[config.mk]
export PLATFORM = asap7
export DESIGN_NAME = dma_xfer_sequencer
export DESIGN_NICKNAME = d
export VERILOG_FILES = /design/src/rtl/dma_xfer_sequencer.sv
export SDC_FILE = /design/constraint.sdc
export NUM_CORES = 1
export LEC_CHECK = 0
export BUFFER_PORTS_ARGS = -buffer_cell BUFx2_ASAP7_75t_R
export CORE_MARGIN = 3
export CORE_UTILIZATION = 50
export CORNER = BC
export CTS_CLUSTER_DIAMETER = 50
export CTS_CLUSTER_SIZE = 30
export DETAILED_ROUTE_END_ITERATION = 10
export GPL_TIMING_DRIVEN = 0
export PLACE_DENSITY = 0.76
export SLEW_MARGIN = 40
export SYNTH_ARGS = -nofsm -noshare
export SYNTH_HDL_FRONTEND = slang
export SYNTH_SLANG_ARGS = --single-unit
[constraint.sdc]
# times in ps, capacitances in fF
create_clock -name clk -period 280 [get_ports clk]
set_input_delay 42 -clock clk [delete_from_list [all_inputs] [get_ports clk]]
set_output_delay 42 -clock clk [all_outputs]
set_load 2 [all_outputs]
[src/rtl/dma_xfer_sequencer.sv]
`timescale 1ns/1ps
`default_nettype none
// +-----------------------------------------------------------------------------+
// | Module      : dma_xfer_sequencer                                            |
// | Description : Splits a host DMA job into chunks and drives the MWr/MRd      |
// |               engine start/done handshakes with abort and timeout handling. |
// | Revision    : 1.0                                                           |
// +-----------------------------------------------------------------------------+
module dma_xfer_sequencer #(
    parameter int unsigned CHUNK_DW    = 1024,
    parameter int unsigned TIMEOUT_CYC = 65535
) (
    input  logic        clk,
    input  logic        rst_n,
    input  logic        job_valid_i,
    output logic        job_ready_o,
    input  logic        job_dir_i,
    input  logic [31:0] job_addr_i,
    input  logic [31:0] job_dw_count_i,
    input  logic [2:0]  cfg_prg_max_payload_size,
    input  logic [2:0]  cfg_max_rd_req_size,
    input  logic        abort_i,
    output logic        mwr_start_o,
    output logic [31:0] mwr_addr_o,
    output logic [15:0] mwr_len_o,
    output logic [31:0] mwr_size_o,
    input  logic        mwr_done_i,
    output logic        mwr_done_clr,
    output logic        mrd_start_o,
    output logic [31:0] mrd_addr_o,
    output logic [15:0] mrd_len_o,
    output logic [31:0] mrd_size_o,
    input  logic        mrd_done_i,
    output logic        mrd_done_clr,
    output logic        job_done_o,
    output logic        job_err_o,
    output logic        irq_o,
    input  logic        irq_clr_i,
    output logic [15:0] chunks_done_o
);

    localparam logic [2:0] c_ST_IDLE  = 3'd0;
    localparam logic [2:0] c_ST_LOAD  = 3'd1;
    localparam logic [2:0] c_ST_START = 3'd2;
    localparam logic [2:0] c_ST_WAIT  = 3'd3;
    localparam logic [2:0] c_ST_CLR   = 3'd4;
    localparam logic [2:0] c_ST_NEXT  = 3'd5;
    localparam logic [2:0] c_ST_DONE  = 3'd6;

    localparam logic [31:0] c_CHUNK   = 32'(CHUNK_DW);
    localparam logic [15:0] c_TIMEOUT = 16'(TIMEOUT_CYC);

    logic [2:0]  r_state;
    logic        r_dir;
    logic [31:0] r_addr;
    logic [31:0] r_rem;
    logic [31:0] r_chunk;
    logic [15:0] r_len;
    logic [15:0] r_cnt;
    logic        r_err;
    logic        r_start;
    logic        r_done_clr;
    logic [31:0] r_eng_addr;
    logic [15:0] r_eng_len;
    logic [31:0] r_eng_size;
    logic        r_job_done;
    logic        r_job_err;
    logic        r_irq;
    logic [15:0] r_chunks;

    logic        w_done;
    logic        w_abort;
    logic [2:0]  w_enc_raw;
    logic [2:0]  w_enc;
    logic [15:0] w_tlp;
    logic [31:0] w_chunk;
    logic [15:0] w_len;

    assign w_done    = r_dir ? mrd_done_i : mwr_done_i;
    assign w_abort   = abort_i && (r_state != c_ST_IDLE) && (r_state != c_ST_DONE);
    assign w_enc_raw = r_dir ? cfg_max_rd_req_size : cfg_prg_max_payload_size;
    assign w_enc     = (w_enc_raw > 3'd5) ? 3'd5 : w_enc_raw;
    assign w_tlp     = 16'd32 << w_enc;
    assign w_chunk   = (r_rem > c_CHUNK) ? c_CHUNK : r_rem;
    assign w_len     = (w_chunk > {16'd0, w_tlp}) ? w_tlp : w_chunk[15:0];

    // Outputs are registered by the action of the state being left, so start
    // appears on the edge that exits START and done_clr on the edge exiting CLR.
    always_ff @(posedge clk or negedge rst_n) begin
        if (!rst_n) begin
            r_state    <= c_ST_IDLE;
            r_dir      <= 1'b0;
            r_addr     <= '0;
            r_rem      <= '0;
            r_chunk    <= '0;
            r_len      <= '0;
            r_cnt      <= '0;
            r_err      <= 1'b0;
            r_start    <= 1'b0;
            r_done_clr <= 1'b0;
            r_eng_addr <= '0;
            r_eng_len  <= '0;
            r_eng_size <= '0;
            r_job_done <= 1'b0;
            r_job_err  <= 1'b0;
            r_irq      <= 1'b0;
            r_chunks   <= '0;
        end else begin
            r_job_done <= 1'b0;
            r_job_err  <= 1'b0;
            if (irq_clr_i) begin
                r_irq <= 1'b0;
            end
            if (w_abort) begin
                // In NEXT the CLR pulse is already on the wire; do not stretch it.
                r_state    <= c_ST_DONE;
                r_err      <= 1'b1;
                r_start    <= 1'b0;
                r_done_clr <= (r_state != c_ST_NEXT);
            end else begin
                case (r_state)
                    c_ST_IDLE: begin
                        if (job_valid_i) begin
                            r_dir    <= job_dir_i;
                            r_addr   <= job_addr_i;
                            r_rem    <= job_dw_count_i;
                            r_chunks <= '0;
                            r_err    <= 1'b0;
                            r_state  <= (job_dw_count_i != 32'd0) ? c_ST_LOAD : c_ST_DONE;
                        end
                    end
                    c_ST_LOAD: begin
                        r_chunk <= w_chunk;
                        r_len   <= w_len;
                        r_state <= c_ST_START;
                    end
                    c_ST_START: begin
                        r_eng_addr <= r_addr;
                        r_eng_len  <= r_len;
                        r_eng_size <= r_chunk;
                        r_start    <= 1'b1;
                        r_cnt      <= '0;
                        r_state    <= c_ST_WAIT;
                    end
                    c_ST_WAIT: begin
                        if (w_done) begin
                            r_state <= c_ST_CLR;
                        end else if (r_cnt == c_TIMEOUT) begin
                            r_state <= c_ST_DONE;
                            r_err   <= 1'b1;
                            r_start <= 1'b0;
                        end else begin
                            r_cnt <= r_cnt + 16'd1;
                        end
                    end
                    c_ST_CLR: begin
                        r_start    <= 1'b0;
                        r_done_clr <= 1'b1;
                        r_state    <= c_ST_NEXT;
                    end
                    c_ST_NEXT: begin
                        r_done_clr <= 1'b0;
                        r_addr     <= r_addr + {r_chunk[29:0], 2'b00};
                        r_rem      <= r_rem - r_chunk;
                        r_chunks   <= r_chunks + 16'd1;
                        r_state    <= (r_rem == r_chunk) ? c_ST_DONE : c_ST_LOAD;
                    end
                    c_ST_DONE: begin
                        r_done_clr <= 1'b0;
                        r_start    <= 1'b0;
                        r_eng_addr <= '0;
                        r_eng_len  <= '0;
                        r_eng_size <= '0;
                        r_job_done <= 1'b1;
                        r_job_err  <= r_err;
                        r_irq      <= 1'b1;
                        r_state    <= c_ST_IDLE;
                    end
                    default: begin
                        r_state <= c_ST_IDLE;
                    end
                endcase
            end
        end
    end

    // Engine registers are cleared in DONE, so retargeting by dir at the next
    // handshake never exposes stale values on the other engine.
    assign job_ready_o   = (r_state == c_ST_IDLE);
    assign mwr_start_o   = r_start & ~r_dir;
    assign mwr_done_clr  = r_done_clr & ~r_dir;
    assign mwr_addr_o    = r_dir ? 32'd0 : r_eng_addr;
    assign mwr_len_o     = r_dir ? 16'd0 : r_eng_len;
    assign mwr_size_o    = r_dir ? 32'd0 : r_eng_size;
    assign mrd_start_o   = r_start & r_dir;
    assign mrd_done_clr  = r_done_clr & r_dir;
    assign mrd_addr_o    = r_dir ? r_eng_addr : 32'd0;
    assign mrd_len_o     = r_dir ? r_eng_len : 16'd0;
    assign mrd_size_o    = r_dir ? r_eng_size : 32'd0;
    assign job_done_o    = r_job_done;
    assign job_err_o     = r_job_err;
    assign irq_o         = r_irq;
    assign chunks_done_o = r_chunks;

endmodule
`default_nettype wire

## Word-level counts from Yosys, hierarchy flattened

Index checks and enable logic that the tools add are counted.

| operators by class | value |
|---|---|
| add/subtract/negate cells | 4 |
| magnitude comparators | 3 |
| equal/unequal tests | 17 |
| shift-type cells | 1 |
| mux-type cells | 48 |
| bitwise operators | 6 |
| reduce and logical (&&, ||, !) cells | 21 |

Operator list:

| kind | number |
|---|---|
| case mux 32 bit (2 select lines) | 4 |
| two-way mux 32 bit | 7 |
| two-way mux 16 bit | 6 |
| case mux 16 bit (2 select lines) | 3 |
| adder 16 x 1 -> 16 bit (second input constant) | 2 |
| adder 32 bit | 1 |
| equality test 32 bit | 1 |
| greater-than comparator 32 x 11 -> 1 bit (second input constant) | 1 |
| greater-than comparator 32 x 16 -> 1 bit | 1 |
| nonzero test 32 bit | 1 |
| subtractor 32 bit | 1 |
| two-way mux 3 bit | 8 |
| case mux 3 bit (6 select lines) | 1 |
| equality test 16 bit (second input constant) | 1 |
| two-way mux 1 bit | 16 |
| left shift 6 x 3 -> 16 bit (first input constant) | 1 |
| != test 3 bit (second input constant) | 4 |
| equality test 3 bit (second input constant) | 3 |
| AND reduction 3 bit | 3 |
| nonzero test 3 bit | 3 |
| AND reduction 4 bit | 2 |
| equality test 3 x 2 -> 1 bit (second input constant) | 2 |
| != test 2 bit (second input constant) | 3 |
| AND reduction 2 bit | 3 |
| 13 further kinds | 22 |

| word-level totals | value |
|---|---|
| register bits | 234 |
| bits of input ports | 78 |
| word-level logic and storage cells | 117 |

## Logic depth before layout (Yosys ltp)

Gate-level depths: netlist of run 1.

| depth | value |
|---|---|
| word-level depth | 6 |
| depth in mapped cells | 13 |
| depth with buffers taken out | 11 |

## Worst setup path after synthesis of run 1

Ideal clock, no wire load.

| timing | value |
|---|---|
| path type | register to register |
| start | register r_chunk[0] |
| end | register r_rem[18] |
| library setup time | 14.7 ps |
| arrival time | 288.1 ps |
| path slack | -22.8 ps |
| cell stages (with the launch flop) | 12 |
| buffers on the path | 0 |
| period minus slack after synthesis | 302.8 ps |
| cells stage by stage | DFFASRHQNx1 INVx1 AND2x2 FAx1 MAJx2 MAJx2 AOI211x1 OA211x2 OA31x2 AND5x1 AO32x1 AO21x1 |

| on the way | value |
|---|---|
| longest elaborated chain between the ends | 2 |

RTL lines:

| item | line | text |
|---|---|---|
| from (decl) | 57 | `logic [31:0] r_chunk;` |
| from (signal assigned) | 133 | `r_chunk <= w_chunk;` |
| subtractor 32 bit | 164 | `r_rem <= r_rem - r_chunk;` |
| case mux 32 bit (2 select lines) | 121 | `case (r_state)` |
| to (signal assigned) | 126 | `r_rem <= job_dw_count_i;` |
| to (signal assigned) | 164 |  |
| to (decl) | 56 | `logic [31:0] r_rem;` |

Every way passes these cells.
A chain may end at the register's enable or synchronous reset.

## Final worst setup path of run 1

| timing | value |
|---|---|
| start | register r_addr[3] |
| end | register r_addr[30] |

| on the way | value |
|---|---|
| longest elaborated chain between the ends | 2 |

RTL lines:

| item | line | text |
|---|---|---|
| from (decl) | 55 | `logic [31:0] r_addr;` |
| from (signal assigned) | 125 | `r_addr <= job_addr_i;` |
| from (signal assigned) | 163 | `r_addr <= r_addr + {r_chunk[29:0], 2'b00};` |
| adder 32 bit | 163 |  |
| case mux 32 bit (2 select lines) | 121 |  |

Every way passes these cells.

==> results list, run 1 <==
- Post-Syn Instances: ~1.4k
- Startpoint class of the critical path: flop
- Global routing finished with a remaining overflow of 0.
* Cell with the largest stage delay on the worst path: DFFASRHQNx1
- Once placement completed, the tool counted placed cells totaling about 2.0k.
- Post-detailed-route wirelength per cell: between 2 and 3 um
* Global-route total usage across every layer: 10.65%
* Number of top-level pins: between 200 and 300
- The pre-antenna-repair detailed-routing pass consisted of 4 iterations.
- The die covers about 630 um^2.
* Via count: 16.13k
- Of all nets on the critical path, the largest fanout is 4.
- For this run, the number of Yosys warnings is 1.
- Setup violations remaining at the end of the flow were counted as 22.
* Ratio of cells with drive above 1 in the final layout: between 30 and 40%
- STA puts the critical path data arrival time at ~340 ps.
- Cell mode on critical path: MAJx2
* Time the final worst path needs with I/O delays and setup: a little under 300 ps
* H-tree depth: 4
- Final Hold Violating Endpoints: 0
* Starting DRC count in detailed routing: ~560
* Worst-Skew Late Latency: between 60 and 70 ps
- Routed via count divided by cell count: between 7 and 8
* Total inserted antenna cells: 0
* Vias in the first global route: between 10k and 15k
- By area the synthesized netlist is led by DFFASRHQNx1, AO21x1, BUFx2.
- For this run, the slowest stage of the critical path takes a little under 50 ps.
- In the routed design, unresolved DRC markers number 0.
* Leak: about 120 nW
* Worst setup path category: reg -> reg
* Pin count of the biggest net entering global routing: between 60 and 70
- DFFASRHQNx1 takes more of the synthesized area than any other cell.
- Summing every instance area after synthesis gives ~180 um^2.
- After clock tree synthesis, the clock-pin slew on the worst setup and hold paths is 17 ps.
* Width of the die: approximately 25 um
- STA puts the critical path data required time at between 300 and 400 ps.
- TritonCTS clock tree: done
- Number of max-cap violations: 0
- Synth unique cells: 41
- After routing the design area is 230.9 um^2.
- The clock passes through at most 2 buffers.
* Post-route worst setup slack: -8.873 ps
- The flow ran to the end, but the final reports show violations.
- The tree built by TritonCTS fans out to between 150 and 200 sinks.
- STA classifies the critical path endpoint as a flop.
* Std-Cell Core Area: ~350 um^2
- Summed over its instances, the top area cell type makes up a little under two fifths of the synthesized netlist area.
* DPL Wire Length: 4.531 mm
- Setup total negative slack on the finished layout was measured at -90.22 ps.
- The tree is rooted in a BUFx4.
- The area growth from synthesis to layout is 27.12%.
- Sorting the synthesized cells by how often they occur yields DFFASRHQNx1, INVx1, BUFx2.
- Of the synthesized area, sequential elements account for between 30% and 40%.
- Max-slew headroom at the worst pin: a little over three fifths
* Fill count: around 1.8k
- Flip-flop and latch count after synthesis: 182
- Class of the most critical hold timing path: in -> reg
- Clock tree synthesis inserted a total of 17 buffers.
- Overall routed net length: 5.769 mm
- The final reports fail on setup timing.
* Share of the clock period used by the worst path: 103.2%
- The most used flip-flop cell after synthesis is DFFASRHQNx1.
* Final ANT Viol Nets: 0
* Num rows: around 70
- For this design the ratio of total power to cell area is 29930 nW/um^2.
- Input and output buffers added on the ports amount to 209.
* Die height: between 20 and 30 um
* Worst clock skew: between 6 and 7 ps
* Placer Congestion: roughly 0.61
- Excluding fillers, the count of instances in the completed layout stands at 2143.
* Async set-reset flop share out of synthesis: 100.0%
- For this configuration, the core starts out at a cell density of about 50%.
- Cells fill 65.21% of the core in the end.
* Pre-CTS WS: -35.54 ps
- Most numerous cell in the Yosys netlist: DFFASRHQNx1
* Cell-by-cell trace of the critical path: INVx1 > FAx1 > MAJx2 > MAJx2 > OA211x2 > OA31x2 > OR4x1 > NOR2x1 > AND3x1 > AO221x1
- Maximum VDD drop: about 9000 uV
- The final count of pins violating max slew came to 0.
* Wire length of the first global-routing pass: approximately 8.4 mm
- Area post-placement: between 200 and 250 um^2
- Synthesized area divided by synthesized cell count: 0.1303 um^2
* Count of nets after finishing: between 2k and 2.5k
- Actual slew at the worst max-slew pin: approximately 120 ps
* Maximum clock rate: 3462 MHz
* Unrepaired setup endpoints after global routing: yes
[critical path, delay by kind of cell (launching register included)]
family          cells  cell delay [ps]
fa+ha+maj           3               70
compound gates      3               63
buf+inv             1               21
flops               1               48
simple gates        3               68
[final timing paths]
check / slack (ps) / cells after the start / from / endpoint
min reg2reg: 39 / 1 / irq_o$_DFF_PN0_ / irq_o$_DFF_PN0_
min in group asynchronous: 8 / 4 / rst_n / r_eng_addr[7]$_DFFE_PN0P_
max in group asynchronous: 205 / 5 / rst_n / chunks_done_o[14]$_DFFE_PN0P_
max reg2reg: -9 / 10 / r_addr[3]$_DFFE_PN0P_ / r_addr[30]$_DFFE_PN0P_
min: 1 / 3 / job_addr_i[8] / r_addr[8]$_DFFE_PN0P_
max: -9 / 10 / r_addr[3]$_DFFE_PN0P_ / r_addr[30]$_DFFE_PN0P_
[report_power, final]
group	switching (W)	internal, W	total, W
Sequential	0.000412	0.00143	0.00184
Combinational	0.00219	0.00202	0.00421
Clock	0.000406	0.000453	0.000859
[flip-flops by register name (all words and copies together) (netlist names), 3 cells and up]
| signal | count |
|---|---|
| r_chunk | 11 |
| r_rem | 32 |
| r_eng_addr | 32 |
| r_eng_size | 11 |
| r_len | 11 |
| r_state | 3 |
| chunks_done_o | 16 |
| r_addr | 32 |
| r_cnt | 16 |
| r_eng_len | 11 |
[cells in the final DEF (no fill, tap or decap), types with 22 or more instances in the layout]
| master | Yosys | layout |
|---|---|---|
| AND5x1 | 45 | 40 |
| AND2x2 | 70 | 66 |
| NAND2x1 | 45 | 42 |
| NOR2x1 | 103 | 101 |
| TIELOx1 | 1 | 52 |
| AND3x1 | 54 | 53 |
| AND4x1 | 27 | 23 |
| XNOR2x2 | 30 | 30 |
| AO32x1 | 33 | 33 |
| BUFx3 | 2 | 93 |
| AO221x1 | 31 | 31 |
| OR2x2 | 28 | 28 |
| BUFx2 | 146 | 394 |
| AO21x1 | 124 | 121 |
| DFFASRHQNx1 | 182 | 182 |
| TIEHIx1 | 1 | 182 |
| INVx1 | 149 | 144 |
| OR3x1 | 77 | 76 |
| OA21x2 | 38 | 38 |
| OAI21x1 | 72 | 72 |
| OR4x1 | 22 | 22 |
[timing repair]
action                                 in CTS  in global routing
hold buffers                               54                  1
setup buffers                              59                 25
resized for setup                          19                 16
pin swaps                                  43                 38
endpoints found under the hold margin      80                  1
setup endpoints to repair                  74                 84
cloned                                      0                  0
[layer usage]
layer	GRT usage [%]	vias to the layer above	wire length [um]
M7	0	-	0
M6	0	4	1
M5	2.705	6	264
M4	4.838	218	1000
M3	21.57	1415	2744
M2	22.78	8681	1756
M1	-	5809	-
[through the flow]
stage	power, W	hold slack (ps)
after global routing	0.007105	0.01554
after floorplan	0.004936	25.10
after detailed placement	0.005650	38.94
after CTS	0.006747	0.3825
after global placement	0.005601	38.22
final	0.006912	1.189
[cell families after synthesis]
kind of cell | Yosys count | synth area share [%]
simple gates | 485 | 24.77
fa+ha+maj | 15 | 1.164
xor+xnor | 38 | 3.355
compound gates | 370 | 22.81
flops | 182 | 37.98
buf+inv | 302 | 9.872
other cells | 2 | 0.04816
[layout make-up]
class	instances	area (um^2)	area share, %
Buffer	148	11.37	4.925
Tie cell	234	10.24	4.432
Inverter	150	6.692	2.898
Timing Repair Buffer	351	27.80	12.04
Clock inverter	11	1.254	0.5430
Multi-Input combinational cell	908	96.30	41.70
Sequential cell	182	68.99	29.88
Clock buffer	21	4.243	1.837
Tap cell	138	4.024	1.743
Power figures use the tool's default switching activity.
==> inputs of run 2 (changes only) <==
--- a/config.mk
+++ b/config.mk
@@ -6,10 +6,11 @@
 export NUM_CORES = 1
 export LEC_CHECK = 0
 export BUFFER_PORTS_ARGS = -buffer_cell BUFx2_ASAP7_75t_R
+export CORE_ASPECT_RATIO = 1.75
 export CORE_MARGIN = 3
 export CORE_UTILIZATION = 50
 export CORNER = BC
-export CTS_CLUSTER_DIAMETER = 50
+export CTS_CLUSTER_DIAMETER = 20
 export CTS_CLUSTER_SIZE = 30
 export DETAILED_ROUTE_END_ITERATION = 10
 export GPL_TIMING_DRIVEN = 0
==> results list, run 2 (synthesis gave the netlist of run 1 again) <==
- Result of the run: finished, violations left
* Violated checks: setup timing
- TritonCTS created 17 clock buffers.
- Width of the die: 20.41 um
- Compared with the post-synthesis result, the final layout area differs by 29.06%.
* Worst-Skew Late Latency: 62 ps
* CTS clk-pin slew, worst paths: ~14 ps
- Remaining design rule violation count: 0
- For this design the ratio of total power to cell area is 30700 nW/um^2.
* Cell mode on critical path: MAJx2
- The routed layout has 15.93k vias.
- After layout, the minimum clock period comes to 305.0 ps.
* Placer Congestion: 0.6340
- Number of max-cap violations: 0
- Std-Cell Core Area: roughly 360 um^2
- M4 wire length: roughly 960 um
* Maximum VDD drop: approximately 10000 uV
- Maximum clock rate: 3278 MHz
- In this run the static leakage power is about 130 nW.
- Required time at the endpoint of the critical path: roughly 330 ps
- TritonCTS built the clock tree.
- Worst clock skew: between 5 and 6 ps
- Residual overflow from global routing: 0
- The via count of the first global-routing pass came to around 14k.
- The final number of hold-violating endpoints was 0.
- Routed length on M2: 1.687 mm
* Largest buffer count on any clock path: 2
* Setup violations, final: 32
* Largest fanout of any net on the critical path: 7
- In the final layout, the registers with the most flip-flops are r_addr x32, r_eng_addr x32, r_rem x32.
- Startpoint class of the critical path: flop
- Setup slack on the worst reg-to-reg path comes out at -25 ps.
- Across all setup checks in the final design, the least slack found is -25.05 ps.
* Class of the most critical hold timing path: in -> reg
* Area post-placement: between 200 and 250 um^2
* Initial Util: between 50% and 60%
- Routed signal wires occupy layers up through M6.
* Worst setup path category: reg -> reg
- Die height: between 30 and 40 um
- Pin count of the biggest net entering global routing: between 70 and 80
- Cell with the largest stage delay on the worst path: DFFASRHQNx1
- Count of buffers from port buffering: approximately 210
- Cell-by-cell trace of the critical path: BUFx3 > INVx3 > AND2x4 > FAx1 > MAJx2 > MAJx2 > AOI211x1 > OA211x2 > OA31x2 > AND5x2 > AO32x1 > AO21x1
- For the pin with the worst max-slew slack, the measured transition is 120.2 ps.
- Summed over all layers, the routed wires come to 5.806 mm.
- Fill cells in the final layout number roughly 1.9k.
- The top cell types in the final layout, fill and taps aside, are BUFx2, DFFASRHQNx1, TIEHIx1.
* Most common cell after layout, fill and taps aside: BUFx2
- STA puts the critical path data arrival time at 352 ps.
* 1st-pass router iterations: 4
- Starting DRC count in detailed routing: around 400
- H-tree depth: 4
- Ratio of cells with drive above 1 in the final layout: around two fifths
* Die area: between 600 and 700 um^2
- Across every metal layer, demand over resource in global routing totals between 10% and 20%.
- Final std cell area, no fill: approximately 230 um^2
- Total power of the final layout: a little over 0.007 W
- Number of top-level pins: roughly 260
* DR WL M3: 2.887 mm
- Share of the clock period used by the worst path: 108.9%
* Root Buffer Master: BUFx8
- In this run the remaining antenna-violating nets after routing total 0.
* Count of nets after finishing: ~2.1k
- STA classifies the critical path endpoint as a flop.
- Final-report max-slew violation count: 0
- Max-slew headroom at the worst pin: a little over three fifths
- After detailed routing, the number of vias per cell comes to approximately 7.3.
* Largest stage delay on the critical path: 49 ps
- Counting every sink on the clock net gives 182.
- The first global-routing pass estimated approximately 8.3 mm of wire.
- Row generation in the floorplan step produced just over 90 rows.
* Unrepaired setup endpoints after global routing: yes
* DPL Wire Length: 4.588 mm
- Total inserted antenna cells: 0
- Post-detailed-route wirelength per cell: approximately 2.7 um
==> run 2: cell count changes in the layout (fill, tap and decap cells not counted), moves of 3 or more <==
cell,delta
CKINVDCx8,+4
BUFx12,-3
BUFx16f,+15
AND2x2,-3
BUFx2,-11
AND2x4,+3
BUFx10,-16
==> run 2: timing repair <==
item	4_1_cts	5_1_grt
setup buffers	67	20
gates resized for setup	31	17
hold buffers	42	0
pin swaps	46	31
gates cloned	0	1
endpoints found under the setup margin	69	60
endpoints found under the hold margin	102	0
==> run 2: worst paths after layout <==
kind / startpoint / to / cells past startpoint
max in group asynchronous: rst_n / r_rem[7]$_DFFE_PN0P_ / 4
hold reg to reg: irq_o$_DFF_PN0_ / irq_o$_DFF_PN0_ / 1
setup reg to reg: r_chunk[0]$_DFFE_PN0P_ / r_rem[18]$_DFFE_PN0P_ / 12
hold / removal: job_dir_i / r_dir$_DFFE_PN0P_ / 3
min in group asynchronous: rst_n / r_eng_size[6]$_DFFE_PN0P_ / 3
setup / recovery: r_chunk[0]$_DFFE_PN0P_ / r_rem[18]$_DFFE_PN0P_ / 12
==> run 2: area by class of cell <==
cell class	count	area [um^2]	share of cell area, %
multi-input cells	908	96.59	41.20
flip-flops and latches	182	68.99	29.43
repair buffers	340	26.84	11.45
plain buffers	147	11.30	4.820
tie cells	234	10.24	4.366
inverters	150	6.707	2.861
well taps	184	5.365	2.289
clock buffers	17	5.307	2.264
clock inverters	15	3.106	1.325
==> run 2: worst max-delay path, delay by kind of cell, from the launching register on <==
family / cells / cell delay, ps
AOI/OAI and AO/OA: 5 / 103
adders and majority gates: 3 / 63
buffers and inverters: 2 / 27
DFF: 1 / 49
and+or+nand+nor: 2 / 43
==> run 2: report_power, final <==
group          leakage, nW  internal (W)  total [W]  switching [W]
Clock                 6.88      0.000597    0.00109       0.000493
Combinational         99.0       0.00204    0.00429        0.00224
Sequential            19.8       0.00143    0.00182       0.000391
Total                  126       0.00407    0.00720        0.00313
==> run 2: through the flow <==
stage	cells	setup WS [ps]	utilization (%)	hold slack [ps]	TNS, ps
floorplan	1626	-13.75	-	25.10	-131.5
finish	2177	-25.05	65.71	2.161	-334.7
CTS	2158	-19.64	65.10	0.5645	-201.5
detailed placement	2021	-38.03	59.94	38.12	-927.7
global placement	2019	-39.06	59.74	38.01	-898.3
global route	2177	-28.67	65.71	0.2464	-491.5
==> run 2: layer usage <==
| metal | vias to the layer above | GRT usage [%] |
|---|---|---|
| M7 | - | 0 |
| M6 | 0 | 0 |
| M5 | 6 | 3.476 |
| M4 | 195 | 5.475 |
| M3 | 1388 | 22.32 |
| M2 | 8555 | 19.86 |
| M1 | 5786 | - |
==> inputs of run 3 (changes only) <==
--- a/config.mk
+++ b/config.mk
@@ -7,14 +7,14 @@
 export LEC_CHECK = 0
 export BUFFER_PORTS_ARGS = -buffer_cell BUFx2_ASAP7_75t_R
 export CORE_ASPECT_RATIO = 1.75
-export CORE_MARGIN = 3
+export CORE_MARGIN = 1
 export CORE_UTILIZATION = 50
 export CORNER = BC
 export CTS_CLUSTER_DIAMETER = 20
 export CTS_CLUSTER_SIZE = 30
 export DETAILED_ROUTE_END_ITERATION = 10
 export GPL_TIMING_DRIVEN = 0
-export PLACE_DENSITY = 0.76
+export PLACE_DENSITY = 0.73
 export SLEW_MARGIN = 40
 export SYNTH_ARGS = -nofsm -noshare
 export SYNTH_HDL_FRONTEND = slang
==> constraint.sdc (replaced) <==
# times in ps, capacitances in fF
create_clock -name clk -period 299 [get_ports clk]
set_input_delay 44.85 -clock clk [delete_from_list [all_inputs] [get_ports clk]]
set_output_delay 44.85 -clock clk [all_outputs]
set_load 2 [all_outputs]
==> results list, run 3 (synthesis gave the netlist of run 1 again) <==
- Result of the run: finished, violations left
* Violated checks: setup timing
- The floorplan step defined a die boundary enclosing 446.5 um^2.
* Num rows: a little over 90
* Post-route worst setup slack: -0.02545 ps
- The tree built by TritonCTS fans out to 182 sinks.
* Routed via count divided by cell count: roughly 7.4
* Starting DRC count in detailed routing: 443
* Cell with the largest stage delay on the worst path: DFFASRHQNx1
- For this run the aggregate overflow at the end of global routing stands at 0.
- Cells with a size suffix above 1 make up between 30% and 40% of the layout.
* Maximum VDD drop: 8949 uV
- The final number of hold-violating endpoints is 0.
- Global routing used a little under a third of the available M3 tracks.
- Clock tree synthesis inserted a total of 17 buffers.
- Across every metal layer, demand over resource in global routing totals 13.91%.
- Largest registers: r_addr x32, r_eng_addr x32, r_rem x32
- Counting I/O delays and the setup requirement, the final critical path takes 299.0 ps.
- Wire length of the first global-routing pass: ~7.7 mm
- Maximum clock rate: around 3300 MHz
- Pin placement for this block handled between 200 and 300 I/O pins.
- Cell count after placement: between 2k and 2.5k
- The tree is rooted in a BUFx8.
- In this run the remaining antenna-violating nets after routing total 0.
* H-tree depth: 4
- For the worst setup path, the data required time is between 300 and 400 ps.
- After clock tree synthesis, the clock-pin slew on the worst setup and hold paths is 13 ps.
- In the global route stage, M4 resource usage came out at under 10%.
- Worst r2r path cells: 12
- At the pin with the least slew margin, the transition time is roughly 150 ps.
- Entering global routing, the biggest net connects just under 70 pins.
- Area of combinational cells with multiple inputs: roughly 95 um^2
- The filler cells instantiated in the layout total between 2k and 2.5k.
* Cell mode on critical path: MAJx2
- Setup repair after global routing could not meet its margin everywhere.
* Category of the worst setup path capture point: flop
- Before antenna repair, the detailed router went through 4 iterations.
- For this configuration, the core starts out at a cell density of 50.36%.
- Count of nets after finishing: ~2.0k
- The clock reaches the later pin of the worst-skew pair after roughly 65 ps.
- Worst setup path category: reg -> reg
- Summed over all layers, the routed wires come to between 5 and 6 mm.
- Leaving out fill and tap cells, the most frequent cell in the layout is BUFx2.
- Cell-by-cell trace of the critical path: INVx2 > AND2x4 > FAx1 > MAJx2 > MAJx2 > AOI211x1 > OA211x2 > OA31x2 > BUFx6f > AO21x1 > NAND2x1 > AO221x1
- The final count of pins violating max slew was 0.
- Arrival time of the worst setup path: ~350 ps
- During placement, the flow inserted port buffers numbering ~210.
- Global routing consumed, on the M2 layer, about 27% of the routing resources.
* Startpoint class of the critical path: flop
- Std-Cell Core Area: between 300 and 400 um^2
- Summed over all nets, the half-perimeter wirelength after detailed placement is 4.079 mm.
- Leak: 120.2 nW
* Total inserted antenna cells: 0
- Placer Congestion: 0.6276
- Width of the die: 16.41 um
* Busiest grt layer: M3
- The routed layout has around 16k vias.
* Vias in the first global route: between 10k and 15k
* Share of the clock period used by the worst path: 100.0%
* Largest fanout of any net on the critical path: 5
- Prior to clock tree synthesis, the placed netlist has a worst setup slack of -26.51 ps.
* Pwr Density: about 28000 nW/um^2
* Syn-to-layout area delta: 26.01%
- Setup violations remaining at the end of the flow were counted as 1.
* Highest-count cells in the layout ignoring fill and taps: BUFx2, DFFASRHQNx1, TIEHIx1
* Remaining design rule violation count: 0
* Largest buffer count on any clock path: 2
- The tool flagged a number of max-cap violations equal to 0.
- Max-slew headroom at the worst pin: a little over half
- Number of standard cells in the final layout excluding fillers: roughly 2.1k
- The largest single stage delay on the critical path is about 49 ps.
- Worst clock skew: about 9.2 ps
- TritonCTS built the clock tree.
- Class of the most critical hold timing path: in -> async
* Die height: around 27 um
* Post-detailed-route wirelength per cell: 2.445 um
- The sequential cells in the finished layout cover a total of about 70 um^2.
[run 3: cell types whose count changed in the layout (fill, tap and decap cells not counted), moves of 4 or more]
cell | previous run | this run
AND2x2 | 63 | 68
AND2x4 | 7 | 2
BUFx2 | 383 | 397
BUFx3 | 91 | 50
CKINVDCx8 | 4 | 0
[run 3: worst max-delay path: cells and delay by family (launching register included)]
family | cells | cell delay [ps]
adder cells (fa/ha/maj) | 3 | 63
flip-flops | 1 | 49
buffers and inverters | 2 | 29
AO/OA/AOI/OAI | 5 | 114
AND/OR/NAND/NOR | 2 | 25
[run 3: repair_timing]
action,in CTS,in global routing
setup buffers,45,5
endpoints found under the setup margin,38,26
cloned,0,1
hold endpoints to repair,94,1
pin swaps,18,12
hold buffers,44,1
gates resized for setup,14,10
[run 3: cell type report]
cell class | instances | share of cell area [%]
clock buffer | 21 | 2.586
clock inverter | 11 | 0.5478
timing repair buffer | 307 | 10.42
inverter | 150 | 2.911
tap | 186 | 2.370
sequential | 182 | 30.14
tie | 234 | 4.472
buffer | 148 | 4.828
multi-input combinational | 908 | 41.72
[run 3: path summary, 6_finish.rpt]
kind	slack, ps	endpoint	start
max	-0.03	r_rem[22]$_DFFE_PN0P_	r_chunk[0]$_DFFE_PN0P_
min	1	r_eng_addr[0]$_DFFE_PN0P_	rst_n
max reg2reg	-0.03	r_rem[22]$_DFFE_PN0P_	r_chunk[0]$_DFFE_PN0P_
min reg2reg	39	irq_o$_DFF_PN0_	irq_o$_DFF_PN0_
max in group asynchronous	168	r_rem[16]$_DFFE_PN0P_	rst_n
min in group clk	1	r_dir$_DFFE_PN0P_	job_dir_i
[run 3: routing by layer]
metal | routed length, um | vias to the layer above
M6 | 3 | 0
M1 | - | 5722
M3 | 2830 | 1328
M7 | 0 | -
M4 | 640 | 188
M5 | 247 | 2
M2 | 1528 | 8575
[run 3: power breakdown]
part / internal (W) / switching [W] / total [W]
combinational: 0.00177 / 0.00202 / 0.00379
sequential: 0.00134 / 0.000370 / 0.00171
clock: 0.000594 / 0.000415 / 0.00101
total: 0.00371 / 0.00280 / 0.00651
[run 3: stage by stage]
stage | area [um^2] | setup TNS (ps) | total power, W | hold WS [ps] | util [%]
5_1_grt | 228.9 | -18.65 | 0.006675 | 1.222 | 63.46
6_report | 228.9 | -0.02545 | 0.006508 | 1.021 | 63.46
2_1_floorplan | 191.8 | 0 | 0.004605 | 27.95 | -
3_5_place_dp | 213.2 | -427.4 | 0.005263 | 38.90 | 59.12
4_1_cts | 228.1 | 0 | 0.006434 | 0.5914 | 63.24
3_3_place_gp | 212.5 | -388.1 | 0.005232 | 38.11 | 58.92
